## src/rtl/mod_inverse_pkg.sv

```systemverilog
// Shared definitions for the modular-inverse unit.
//   W_DEF  : default operand width
//   SW_DEF : signed width of the Bezout coefficient registers (W + 2)
//   state_t: controller states
package mod_inverse_pkg;
    localparam int W_DEF  = 4;
    localparam int SW_DEF = W_DEF + 2;

    typedef enum logic [1:0] {
        S_IDLE  = 2'd0,
        S_ITER  = 2'd1,
        S_FINAL = 2'd2
    } state_t;
endpackage

```

## src/rtl/mod_inverse_divmod.sv

```systemverilog
// Combinational unsigned W-bit divide.
//   i_num, i_den : dividend, divisor
//   o_quo, o_rem : quotient, remainder (i_den == 0 gives quo 0, rem i_num)
module mod_inverse_divmod #(
    parameter int W = 4
) (
    input  logic [W-1:0] i_num,
    input  logic [W-1:0] i_den,
    output logic [W-1:0] o_quo,
    output logic [W-1:0] o_rem
);
    always_comb begin
        o_quo = '0;
        o_rem = i_num;
        if (i_den != '0) begin
            o_quo = i_num / i_den;
            o_rem = i_num % i_den;
        end
    end
endmodule

```

## src/rtl/mod_inverse.sv

```systemverilog
// Sequential modular inverse via extended Euclid, one quotient step per cycle.
//   clk, rst_n : clock, async active-low reset
//   start      : request, sampled in IDLE; a, m latched on acceptance
//   busy       : high from accepting edge until the edge raising done
//   done       : one-cycle result strobe
//   ok, inv    : inverse exists / inverse in [1, m-1] (0 when !ok); held until next done
module mod_inverse
    import mod_inverse_pkg::*;
#(
    parameter int W = W_DEF
) (
    input  logic         clk,
    input  logic         rst_n,
    input  logic         start,
    input  logic [W-1:0] a,
    input  logic [W-1:0] m,
    output logic         busy,
    output logic         done,
    output logic         ok,
    output logic [W-1:0] inv
);
    localparam int SW = W + 2;

    state_t               r_state;
    logic [W-1:0]         r_r_old, r_r, r_m;
    logic signed [SW-1:0] r_t_old, r_t;
    logic                 r_deg;

    logic [W-1:0]         w_num, w_den, w_q, w_rem;
    logic signed [SW-1:0] w_t_new;
    logic [W-1:0]         w_inv;

    // One divider serves both the a mod m reduction at load and the
    // per-step quotient/remainder while iterating.
    assign w_num = (r_state == S_IDLE) ? a : r_r_old;
    assign w_den = (r_state == S_IDLE) ? m : r_r;

    mod_inverse_divmod #(.W(W)) u_divmod (
        .i_num (w_num),
        .i_den (w_den),
        .o_quo (w_q),
        .o_rem (w_rem)
    );

    // q*t formed at 2W+2 bits, kept at W+2; |t| <= m so nothing is lost.
    assign w_t_new = r_t_old - SW'($signed({{(W+2){1'b0}}, w_q}) *
                                   $signed({{W{r_t[SW-1]}}, r_t}));

    // Fold a negative coefficient into [0, m-1].
    assign w_inv = r_t_old[SW-1] ? W'(r_t_old + $signed({2'b00, r_m}))
                                 : r_t_old[W-1:0];

    always_ff @(posedge clk or negedge rst_n) begin
        if (!rst_n) begin
            r_state <= S_IDLE;
            r_r_old <= '0;
            r_r     <= '0;
            r_m     <= '0;
            r_t_old <= '0;
            r_t     <= '0;
            r_deg   <= 1'b0;
            busy    <= 1'b0;
            done    <= 1'b0;
            ok      <= 1'b0;
            inv     <= '0;
        end else begin
            done <= 1'b0;
            case (r_state)
                S_IDLE: begin
                    if (start) begin
                        busy    <= 1'b1;
                        r_m     <= m;
                        r_t_old <= '0;
                        r_state <= S_ITER;
                        if (m < W'(2)) begin
                            // No inverse modulo 0 or 1. Passing through ITER
                            // with r = 0 gives the same two-cycle latency as
                            // a zero-step run.
                            r_deg   <= 1'b1;
                            r_r_old <= '0;
                            r_r     <= '0;
                            r_t     <= '0;
                        end else begin
                            r_deg   <= 1'b0;
                            r_r_old <= m;
                            r_r     <= w_rem;
                            r_t     <= SW'(1);
                        end
                    end
                end
                S_ITER: begin
                    if (r_r != '0) begin
                        r_r_old <= r_r;
                        r_r     <= w_rem;
                        r_t_old <= r_t;
                        r_t     <= w_t_new;
                    end else begin
                        r_state <= S_FINAL;
                    end
                end
                S_FINAL: begin
                    done    <= 1'b1;
                    busy    <= 1'b0;
                    r_state <= S_IDLE;
                    if (!r_deg && r_r_old == W'(1)) begin
                        ok  <= 1'b1;
                        inv <= w_inv;
                    end else begin
                        ok  <= 1'b0;
                        inv <= '0;
                    end
                end
                default: r_state <= S_IDLE;
            endcase
        end
    end
endmodule

```

## config.mk

```make
export PLATFORM = asap7
export DESIGN_NAME = mod_inverse
export DESIGN_NICKNAME = d
export VERILOG_FILES = /design/src/rtl/mod_inverse_pkg.sv /design/src/rtl/mod_inverse_divmod.sv /design/src/rtl/mod_inverse.sv
export SDC_FILE = /design/constraint.sdc
export NUM_CORES = 1
export LEC_CHECK = 0
export BUFFER_PORTS_ARGS = -buffer_cell BUFx2_ASAP7_75t_R
export CAP_MARGIN = 20
export CORE_ASPECT_RATIO = 1.25
export CORE_UTILIZATION = 45
export CORNER = WC
export DETAILED_ROUTE_END_ITERATION = 16
export HOLD_SLACK_MARGIN = 5.0
export PLACE_DENSITY = 0.62
export REMOVE_ABC_BUFFERS = 1
export SETUP_SLACK_MARGIN = 15.0
export SLEW_MARGIN = 20
export SYNTH_ARGS = -nofsm -noshare
export SYNTH_HDL_FRONTEND = slang
export SYNTH_SLANG_ARGS = --single-unit
```

## constraint.sdc

```tcl
# times in ps, capacitances in fF
create_clock -name clk -period 4800 [get_ports clk]
set_input_delay 480 -clock clk [delete_from_list [all_inputs] [get_ports clk]]
set_output_delay 480 -clock clk [all_outputs]
set_load 2 [all_outputs]
```

# After elaboration in Yosys (flattened, before gate mapping)

Index checks and enable logic that the tools add are counted.

$add $sub $neg: 2
Magnitude comparators: 1
Equality and inequality tests: 6
Div/mod/pow operators: 2
Multiplexer cells: 29
Multiply operators: 1
Reduce and logical (&&, ||, !) cells: 11

Operators by type and width:

| cell                                                        | number |
|---|---|
| 2-to-1 mux 4 bit                                            | 12 |
| 2-to-1 mux 6 bit                                            | 4 |
| one-hot mux 6 bit (2 select lines)                          | 2 |
| one-hot mux 4 bit (2 select lines)                          | 2 |
| nonzero test 4 bit                                          | 2 |
| multiplier 5 x 6 -> 6 bit                                   | 1 |
| != test 2 bit (second input constant)                       | 3 |
| AND reduction 2 bit                                         | 3 |
| subtractor 6 bit                                            | 1 |
| 2-to-1 mux 1 bit                                            | 5 |
| adder 4 bit                                                 | 1 |
| divider 4 x 4 -> 4 bit                                      | 1 |
| == test 4 x 1 -> 1 bit (second input constant)              | 1 |
| less-than comparator 4 x 2 -> 1 bit (second input constant) | 1 |
| remainder unit 4 x 4 -> 4 bit                               | 1 |
| 2-to-1 mux 2 bit                                            | 2 |
| one-hot mux 2 bit (2 select lines)                          | 1 |
| nonzero test 2 bit                                          | 2 |
| AND reduction 3 bit                                         | 1 |
| == test 2 x 1 -> 1 bit (second input constant)              | 1 |
| == test 2 bit (second input constant)                       | 1 |
| logical NOT 2 bit                                           | 1 |
| one-hot mux 1 bit (2 select lines)                          | 1 |
| logical AND 1 bit                                           | 1 |
| logical NOT 1 bit                                           | 1 |

Output and inout port bits: 7
Flip-flop bits (word level): 34
Input bits: 11

# Logic depth before layout (Yosys ltp)

Gate-level depths: netlist (run 1).

Depth after elaboration: 8
Depth in mapped cells: 38
Gate-level depth less buffers: 35

# Hierarchy

Synthesis (run 1) repeated with hierarchy kept, for this count alone.

Cells, all modules: 342
Area, all modules: 43.113 µm²

Modules (own cells, without submodules):

| module             | cells each | instances | area each (µm²) | seq. area each (µm²) |
|---|---|---|---|---|
| mod_inverse        | 267        | 1         | 35.736          | 12.889 |
| mod_inverse_divmod | 75         | 1         | 7.377           | 0.000 |

# Worst setup path after synthesis (run 1)

Ideal clock, no wire load.

Path type: input to register
Start: in m[1]
End: reg r_t[5]
Arrival time: 2017.4 ps
Stages: 37
Setup slack: 2748.0 ps
Cell sequence: NAND3x1 -> OAI21x1 -> INVx2 -> OA211x2 -> AO221x1 -> INVx1 -> FAx1 -> AO21x1 -> NOR2x1 -> XNOR2x2 -> FAx1 -> AO21x1 -> AO221x1 -> BUFx2 -> AO21x1 -> OR2x2 -> FAx1 -> BUFx2 -> INVx1 -> AND3x1 -> AND2x2 -> OA21x2 -> NOR2x1 -> AND5x2 -> NAND2x2 -> OA221x2 -> AO221x2 -> FAx1 -> XNOR2x2 -> XNOR2x2 -> XNOR2x2 -> XNOR2x2 -> XNOR2x2 -> XNOR2x2 -> AND2x2 -> AO21x1 -> AO21x1

Cells in the longest elaborated chain, start to end: 7
Elaborated cells on any way between the ends: 8
Those cells by class: add/sub: 1; mul: 1; div: 1; mux: 4; reduce/logical: 1

Ends and longest elaborated chain:

| element                                                             | line                                               | text |
|---|---|---|
| from (decl)                                                         | mod_inverse.sv:16                                  | `input logic [W-1:0] m,` |
| 2-to-1 mux 4 bit (*)                                                | mod_inverse.sv:36                                  | `assign w_den = (r_state == S_IDLE) ? m : r_r;` |
| divider 4 x 4 -> 4 bit / nonzero test 4 bit (equally long branches) | mod_inverse_divmod.sv:16, mod_inverse_divmod.sv:15 |  |
| 2-to-1 mux 4 bit (*)                                                | mod_inverse_divmod.sv:15                           | `if (i_den != '0) begin` |
| multiplier 5 x 6 -> 6 bit (*)                                       | mod_inverse.sv:46                                  | `assign w_t_new = r_t_old - SW'($signed({{(W+2){1'b0}}, w_q}) *` |
| subtractor 6 bit (*)                                                | mod_inverse.sv:46                                  |  |
| 2-to-1 mux 6 bit (*)                                                | mod_inverse.sv:92                                  | `if (r_r != '0) begin` |
| one-hot mux 6 bit (2 select lines) (*)                              | mod_inverse.sv:68                                  | `case (r_state)` |
| to (signal assigned)                                                | mod_inverse.sv:96                                  | `r_t <= w_t_new;` |
| to (decl)                                                           | mod_inverse.sv:26                                  | `logic signed [SW-1:0] r_t_old, r_t;` |

Mark *: on every way between the ends. The rest lies on a longest branch, timed or not. The select of a mux whose other input is x is not followed.
A chain may end at the register's enable or synchronous reset.

# Worst setup path in the final report (run 1)

Ends and elaborated chain as after synthesis.

==> run metrics, run 1 <==
first-pass GRT wire length 1.45 mm; starting density of the core 0.467; Max Buffers Root-to-Sink 2; Post-Route WL 881 um; RSZ-0062 raised after global routing no; detailed-router iteration count before antenna repair 3; Port Buf Inserts 17; total negative slack 0 ps; synthesized cell area 44.7 sq um; fin. max-slew vios 0; Total GRT Usage 0.0767; vias in the first global route 2913; max incr delay on CP 100 ps; M3 usage 0.175; CP max stage cell FAx1; Syn Inst Count 345; die width 10.9 um; worst min path class reg2reg; Final min period 2179 ps; die height 13.1 um; gpl congestion 0.548; Crit Path Class in2reg; max-cap viol count 0; # diodes 0; register area share after synthesis 0.288; largest net degree at the start of global routing 35; antenna viol nets, final 0; multi-input logic area 28.1 sq um; CTS Hold Bufs 0; Slew HR 0.293; Unique masters post-synth 42; Nets 408; GR peak layer M3; Overflow after GRT 0; # IOs 18; Yosys reg bits 34; total die area 143 sq um; GR Layer Usage M2 0.165; clock sink count 34; H-tree depth 2; Area Overhead vs Synth 10.0%; first-iteration detailed-routing DRC count 75; asr flop ratio synth 1.00; final hold vios 0; dpl hpwl 694 um; Max Freq 459 MHz; Post-CTS Setup Bufs 0; share of cells above drive strength 1 0.275; WP data required 4851 ps; dominant synthesized flop cell DFFASRHQNx1; crit-path most repeated cell XNOR2x2; CTS tree done; vias per std cell 6.91; vias 3221; final cycle utilization of the critical path 0.454; root buf cell BUFx4; worst-skew pair later-pin latency 81 ps; fillcell total 557; CP Capture Type flop; M4 Use GR 0.0191; Avg Cell Area, Syn 0.130 sq um; Least-Margin Pin Slew 226 ps; Clock Pin Slew Worst Setup and Hold Paths 37 ps; register area 12.9 sq um; CTS buffer count 5; Rows 40; Worst Path Arrival 2231 ps; Post-CTS Resized 0; Final Skew 6.42 ps; status finished clean; Routed WL per cell 1.89 um; critical path fanouts, max 7; DRC Markers 0; endpoints failing setup 0; placeable core area 95.6 sq um; critical path launch point type input pin; Synth Warn # 1
[synth_stat cells, types with 3 or more instances]
master       instances  area [sq um]
XNOR2x2             16          2.57
OA211x2              8         0.933
AOI21x1              9          1.05
NOR2x1              20          1.75
AND3x1              16          1.40
BUFx6f               3         0.437
BUFx2               15          1.09
AO21x1              27          2.36
OR2x2               11         0.962
OAI21x1             20          2.33
AND2x2              13          1.14
AO32x1               7         0.816
FAx1                12          2.45
AND4x1               4         0.408
OAI22x1              4         0.583
NAND3x1              4         0.642
INVx1               38          1.66
DFFASRHQNx1         34          12.9
OA21x2              12          1.22
OR3x1               22          1.92
NAND2x1             19          1.66
XOR2x2               4         0.642
[cell type report]
class                      instances  area share
clock buffer                       5      0.0104
timing repair buffer              21      0.0365
tap                               80      0.0474
clock inverter                     3     0.00504
tie                               34      0.0302
inverter                          40      0.0362
sequential                        34       0.262
multi-input combinational        249       0.572
[layout by cell type, fill, tap and decap left out, types with 4 or more instances in the layout]
cell         count
FAx1            12
AND4x1           4
OR3x1           22
OAI22x1          4
INVx1           38
BUFx2           19
BUFx4            5
XNOR2x2         16
AND2x2          13
NAND3x1          4
OA21x2          12
AO32x1           7
NAND2x1         19
XOR2x2           4
AOI21x1          9
OR2x2           11
AND3x1          16
TIEHIx1         34
OA211x2          8
AO21x1          27
DFFASRHQNx1     34
NOR2x1          20
OAI21x1         20
[sequential cells by signal (all words and copies together), names as in the netlist]
register / flops
ok: 1
r_state: 2
r_r: 4
inv: 4
r_m: 4
r_t_old: 6
done: 1
r_t: 6
r_r_old: 4
busy: 1
r_deg: 1
[per-stage QoR]
| step | instances | worst slack (ps) | utilization | hold slack [ps] | cell area (sq um) |
|---|---|---|---|---|---|
| 2_1_floorplan | 357 | 2635 | - | 79.2 | 44.3 |
| 3_3_place_gp | 454 | 2498 | 0.500 | 81.8 | 47.9 |
| 3_5_place_dp | 456 | 2542 | 0.502 | 81.7 | 48.0 |
| 4_1_cts | 464 | 2625 | 0.510 | 82.2 | 48.8 |
| 5_1_grt | 466 | 2560 | 0.514 | 84.4 | 49.2 |
| 6_report | 466 | 2621 | 0.514 | 81.8 | 49.2 |
[cell families (layout without fill, tap and decap cells)]
family,Yosys count,in the layout,share of synthesized area
adder cells (fa/ha/maj),13,13,0.0577
buffers and inverters,61,69,0.0812
XOR/XNOR,20,20,0.0718
flip-flops,34,34,0.288
AND/OR/NAND/NOR,119,119,0.252
AO/OA/AOI/OAI,97,97,0.248
other,1,34,0.000978
[critical path, delay by kind of cell]
family / cells / cell delay (ps)
simple gates: 8 / 283
compound gates: 13 / 630
xor+xnor: 7 / 353
fa+ha+maj: 4 / 287
buf+inv: 5 / 190
[layer usage]
layer,vias up,wire length [um]
M5,0,7
M2,1840,314
M6,0,0
M1,1203,-
M3,166,500
M7,-,0
M4,12,59
[final timing paths]
kind                                        start                endpoint  slack (ps)  depth (start not counted)
max reg2reg                r_state[1]$_DFFE_PN0P_      r_t[5]$_DFFE_PN0P_        2780                         35
min                            inv[2]$_DFFE_PN0P_      inv[2]$_DFFE_PN0P_          82                          1
min reg2reg                    inv[2]$_DFFE_PN0P_      inv[2]$_DFFE_PN0P_          82                          1
max in group asynchronous                   rst_n  r_r_old[1]$_DFFE_PN0P_        4293                          3
max                                          m[1]      r_t[5]$_DFFE_PN0P_        2621                         37
min in group asynchronous                   rst_n  r_t_old[4]$_DFFE_PN0P_         391                          1
Power of run 1 is left out: the tool's default activity adds up to more than one toggle a clock period on the data nets, which glitch-free logic cannot reach.
==> run 2: changes to the inputs <==
- PLACE_DENSITY: 0.62 -> 0.64
- clock period: 4800 -> 1810 ps (I/O delays scaled with it)
==> run 2 against run 1 <==
Core utilization rose by 0.58 points. Count of clock-buffer cells in the layout increased by 2. Critical path type is now reg2reg. Sequential cell count is the same. Largest cell class unchanged. Critical path depth stayed put. Worst setup slack got worse by 2600 ps.
==> run metrics, run 2 (synthesis gave the netlist of run 1 again) <==
share of cells above drive strength 1 0.286; critical path launch point type flop; pre-CTS setup slack 13.6 ps; # diodes 0; Largest regs r_t (6), r_t_old (6); RSZ-0062 raised after global routing no; CTS buffer count 5; Overflow after GRT 0; max incr delay on CP 104 ps; antenna viol nets, final 0; M3 usage 0.174; vias 3224; worst min path class reg2reg; CP max stage cell DFFASRHQNx1; WP data required 1861 ps; first-iteration detailed-routing DRC count 88; # IOs 18; GR peak layer M3; Final Skew 4.90 ps; Worst Path Arrival 1792 ps; WHS Path Cells 1; max-cap viol count 0; final cycle utilization of the critical path 0.962; dpl hpwl 706 um; Post-CTS Resized 0; crit-path most repeated cell XNOR2x2; status finished clean; vias per std cell 6.83; final hold vios 0; endpoints failing setup 0; Area Overhead vs Synth 11.3%; register area 12.9 sq um; Crit Path Class reg2reg; detailed-router iteration count before antenna repair 4; Slew HR 0.283; M4 Use GR 0.0139; multi-input logic area 28.1 sq um; GR Layer Usage M2 0.167; H-tree depth 2; Least-Margin Pin Slew 230 ps; CP Capture Type flop; Final min period 1741 ps; root buf cell BUFx4; hold_ws 82.2 ps; fillcell total 537; CTS tree done; post-placement cell count 462; gpl congestion 0.561; first-pass GRT wire length 1.46 mm; placeable core area 95.6 sq um; Max Freq 574 MHz; clock sink count 34; Routed WL per cell 1.87 um; Final WS setup 69.3 ps; die width 10.9 um; Reg2Reg Depth 37; die height 13.1 um; fin. max-slew vios 0; Port Buf Inserts 17; Total GRT Usage 0.0765; vias in the first global route 2984; starting density of the core 0.467; fin cells 472; largest net degree at the start of global routing 35; most frequent cells in the layout 38 x INVx1, 34 x DFFASRHQNx1, 34 x TIEHIx1; Clock Pin Slew Worst Setup and Hold Paths 33 ps; most common cell after layout, fill and taps aside INVx1; Max Buffers Root-to-Sink 2; worst-skew pair later-pin latency 78 ps; Post-Route WL 881 um; DRC Markers 0; Rows 40; total die area 143 sq um; critical path fanouts, max 8; Nets 414
[run 2: changes by cell type in the layout (fill, tap and decap cells not counted), sizes merged]
cell	before	now
INV	43	41
BUF	26	34
[run 2: worst max-delay path: cells and delay by family, from the launching register on]
family	cells	cell delay (ps)
XOR/XNOR	7	364
adder cells (fa/ha/maj)	4	195
flip-flops	1	104
AND/OR/NAND/NOR	11	403
AO/OA/AOI/OAI	10	474
buffers and inverters	5	167
[run 2: cell type report]
cell class              instances  area share
multi-input cells             249       0.566
flip-flops and latches         34       0.259
well taps                      80      0.0469
repair buffers                 27      0.0425
inverters                      40      0.0358
tie cells                      34      0.0299
clock buffers                   7      0.0185
clock inverters                 1     0.00147
[run 2: through the flow]
step | area [sq um] | TNS, ps | util
final | 49.7 | 0 | 0.520
after global routing | 49.7 | 0 | 0.520
after CTS | 49.4 | 0 | 0.517
after detailed placement | 48.4 | 0 | 0.507
after global placement | 48.4 | 0 | 0.507
after floorplan | 44.3 | -113 | -
[run 2: routing by layer]
metal,up-vias,routed length (um),part of all wire
M1,1215,-,-
M2,1849,319,0.36
M3,136,495,0.56
M4,24,48,0.054
M5,0,18,0.020
M6,0,0,0
M7,-,0,0
[run 2: path summary, 6_finish.rpt]
check | slack [ps] | startpoint | to
worst max-delay path | 69 | r_state[1]$_DFFE_PN0P_ | r_t[5]$_DFFE_PN0P_
worst min-delay path | 82 | inv[0]$_DFFE_PN0P_ | inv[0]$_DFFE_PN0P_
worst max register to register | 69 | r_state[1]$_DFFE_PN0P_ | r_t[5]$_DFFE_PN0P_
worst min register to register | 82 | inv[0]$_DFFE_PN0P_ | inv[0]$_DFFE_PN0P_
max in group asynchronous | 1618 | rst_n | r_r_old[1]$_DFFE_PN0P_
min in group asynchronous | 146 | rst_n | inv[0]$_DFFE_PN0P_
[run 2: timing repair]
action	CTS	global route
hold buffers	0	0
setup buffers	0	2
endpoints found under the setup margin	0	1
Power of run 2 is left out for the same reason.
==> run 3: changes to the inputs <==
- PLACE_DENSITY: 0.64 -> 0.62
- SKIP_LAST_GASP: not set -> 1
- clock period: 1810 -> 1740 ps (I/O delays scaled with it)
==> run 3 against run 2 <==
Global-route usage rose by 0.11 points. Hold slack got worse by 0.56 ps. Final cell count is 3.4% higher. Non-clock buffer count grew 16. Register-to-register slack worse by 6 ps. Critical path type unchanged. Highest routed layer unchanged.
==> run metrics, run 3 (synthesis gave the netlist of run 1 again) <==
vias per std cell 6.62; endpoints failing setup 0; fin. max-slew vios 0; final cycle utilization of the critical path 0.964; critical path launch point type flop; H-tree depth 2; first-pass GRT wire length 1.47 mm; antenna viol nets, final 0; Crit Path Class reg2reg; total die area 143 sq um; gpl congestion 0.544; CTS buffer count 5; Max Buffers Root-to-Sink 2; M4 Use GR 0.0147; Largest regs r_t (6), r_t_old (6); FF-to-FF End r_t[5]$_DFFE_PN0P_; first-iteration detailed-routing DRC count 42; Post-Route WL 901 um; detailed-router iteration count before antenna repair 3; GR peak layer M3; Max Freq 596 MHz; # IOs 18; CTS tree done; M3 usage 0.184; most frequent cells in the layout 40 x BUFx2, 38 x INVx1, 34 x DFFASRHQNx1, 34 x TIEHIx1, 27 x AO21x1; # diodes 0; worst hold start ok$_DFFE_PN0P_; Post-CTS Resized 0; most common cell after layout, fill and taps aside BUFx2; Total GRT Usage 0.0777; Area Overhead vs Synth 13.2%; Clock Pin Slew Worst Setup and Hold Paths 34 ps; WHS Path Cells 1; clock sink count 34; Nets 430; fillcell total 531; die height 13.1 um; CP top delay family compound AO/OA/AOI/OAI gates; FF-to-FF setup slack 63 ps; die width 10.9 um; total negative slack 0 ps; Port Buf Inserts 17; Placement Cell Area 49.4 sq um; dpl hpwl 722 um; Final min period 1677 ps; root buf cell BUFx4; CTS Hold Bufs 0; Slew HR 0.282; CP max stage cell DFFASRHQNx1; crit-path most repeated cell XNOR2x2; Least-Margin Pin Slew 230 ps; vias in the first global route 3028; share of cells above drive strength 1 0.314; worst min path class reg2reg; placeable core area 95.6 sq um; hold_ws 81.6 ps; RSZ-0062 raised after global routing no; Hold Path Sink ok$_DFFE_PN0P_; Reg2Reg Depth 36; DRC Markers 0; Routed WL per cell 1.85 um; vias 3230; final hold vios 0; Worst Path Buf+Inv 4; max incr delay on CP 126 ps; largest net degree at the start of global routing 35; FF-to-FF Start r_state[0]$_DFFE_PN0P_; worst-skew pair later-pin latency 80 ps; WP data required 1794 ps; Rows 40; status finished clean; Finished Core Util 0.529; post-route cell area 50.6 sq um; GR Layer Usage M2 0.161; Final Skew 5.53 ps; Overflow after GRT 0; Worst Path Arrival 1731 ps; starting density of the core 0.467; critical path fanouts, max 6; max-cap viol count 0; CP Capture Type flop
==> run 3: cell types whose count changed in the layout (fill, tap and decap cells not counted) <==
cell,before,now
BUFx10,2,0
BUFx2,25,40
BUFx3,0,2
BUFx6f,2,1
INVx3,1,2
INVx5,0,1
==> run 3: how the worst max path moves through the flow <==
stage | startpoint | to | slack (ps) | cells past startpoint
2_1_floorplan | r_state[1]$_DFFE_PN0P_ | r_t[5]$_DFFE_PN0P_ | -183 | 34
3_3_place_gp | m[1] | r_t[5]$_DFFE_PN0P_ | 9 | 35
3_5_place_dp | m[1] | r_t[5]$_DFFE_PN0P_ | -20 | 35
4_1_cts | r_state[1]$_DFFE_PN0P_ | r_t[5]$_DFFE_PN0P_ | 59 | 37
5_1_grt | r_state[0]$_DFFE_PN0P_ | r_t[5]$_DFFE_PN0P_ | 18 | 36
6_report | r_state[0]$_DFFE_PN0P_ | r_t[5]$_DFFE_PN0P_ | 63 | 36
==> run 3: per-stage QoR <==
step	instances	setup slack, ps
after floorplan	357	-183
after global placement	475	9.24
after detailed placement	475	-19.6
after CTS	484	58.7
after global routing	488	18.2
final	488	62.9
==> run 3: cell type report <==
| class | count | area [sq um] | area share |
|---|---|---|---|
| multi-input cells | 249 | 28.1 | 0.556 |
| flip-flops and latches | 34 | 12.9 | 0.255 |
| repair buffers | 43 | 3.24 | 0.0639 |
| well taps | 80 | 2.33 | 0.0461 |
| inverters | 40 | 1.78 | 0.0351 |
| tie cells | 34 | 1.49 | 0.0294 |
| clock buffers | 5 | 0.510 | 0.0101 |
| clock inverters | 3 | 0.248 | 0.00490 |
==> run 3: metal layers <==
| layer | routed length (um) | part of all wire |
|---|---|---|
| M7 | 0 | 0 |
| M6 | 0 | 0 |
| M5 | 11 | 0.012 |
| M4 | 52 | 0.058 |
| M3 | 515 | 0.57 |
| M2 | 322 | 0.36 |
==> run 3: what timing repair did <==
item | in CTS | in global routing
pin swaps | 1 | 0
endpoints found under the setup margin | 1 | 1
setup buffers | 1 | 4
Power of run 3 is left out for the same reason.
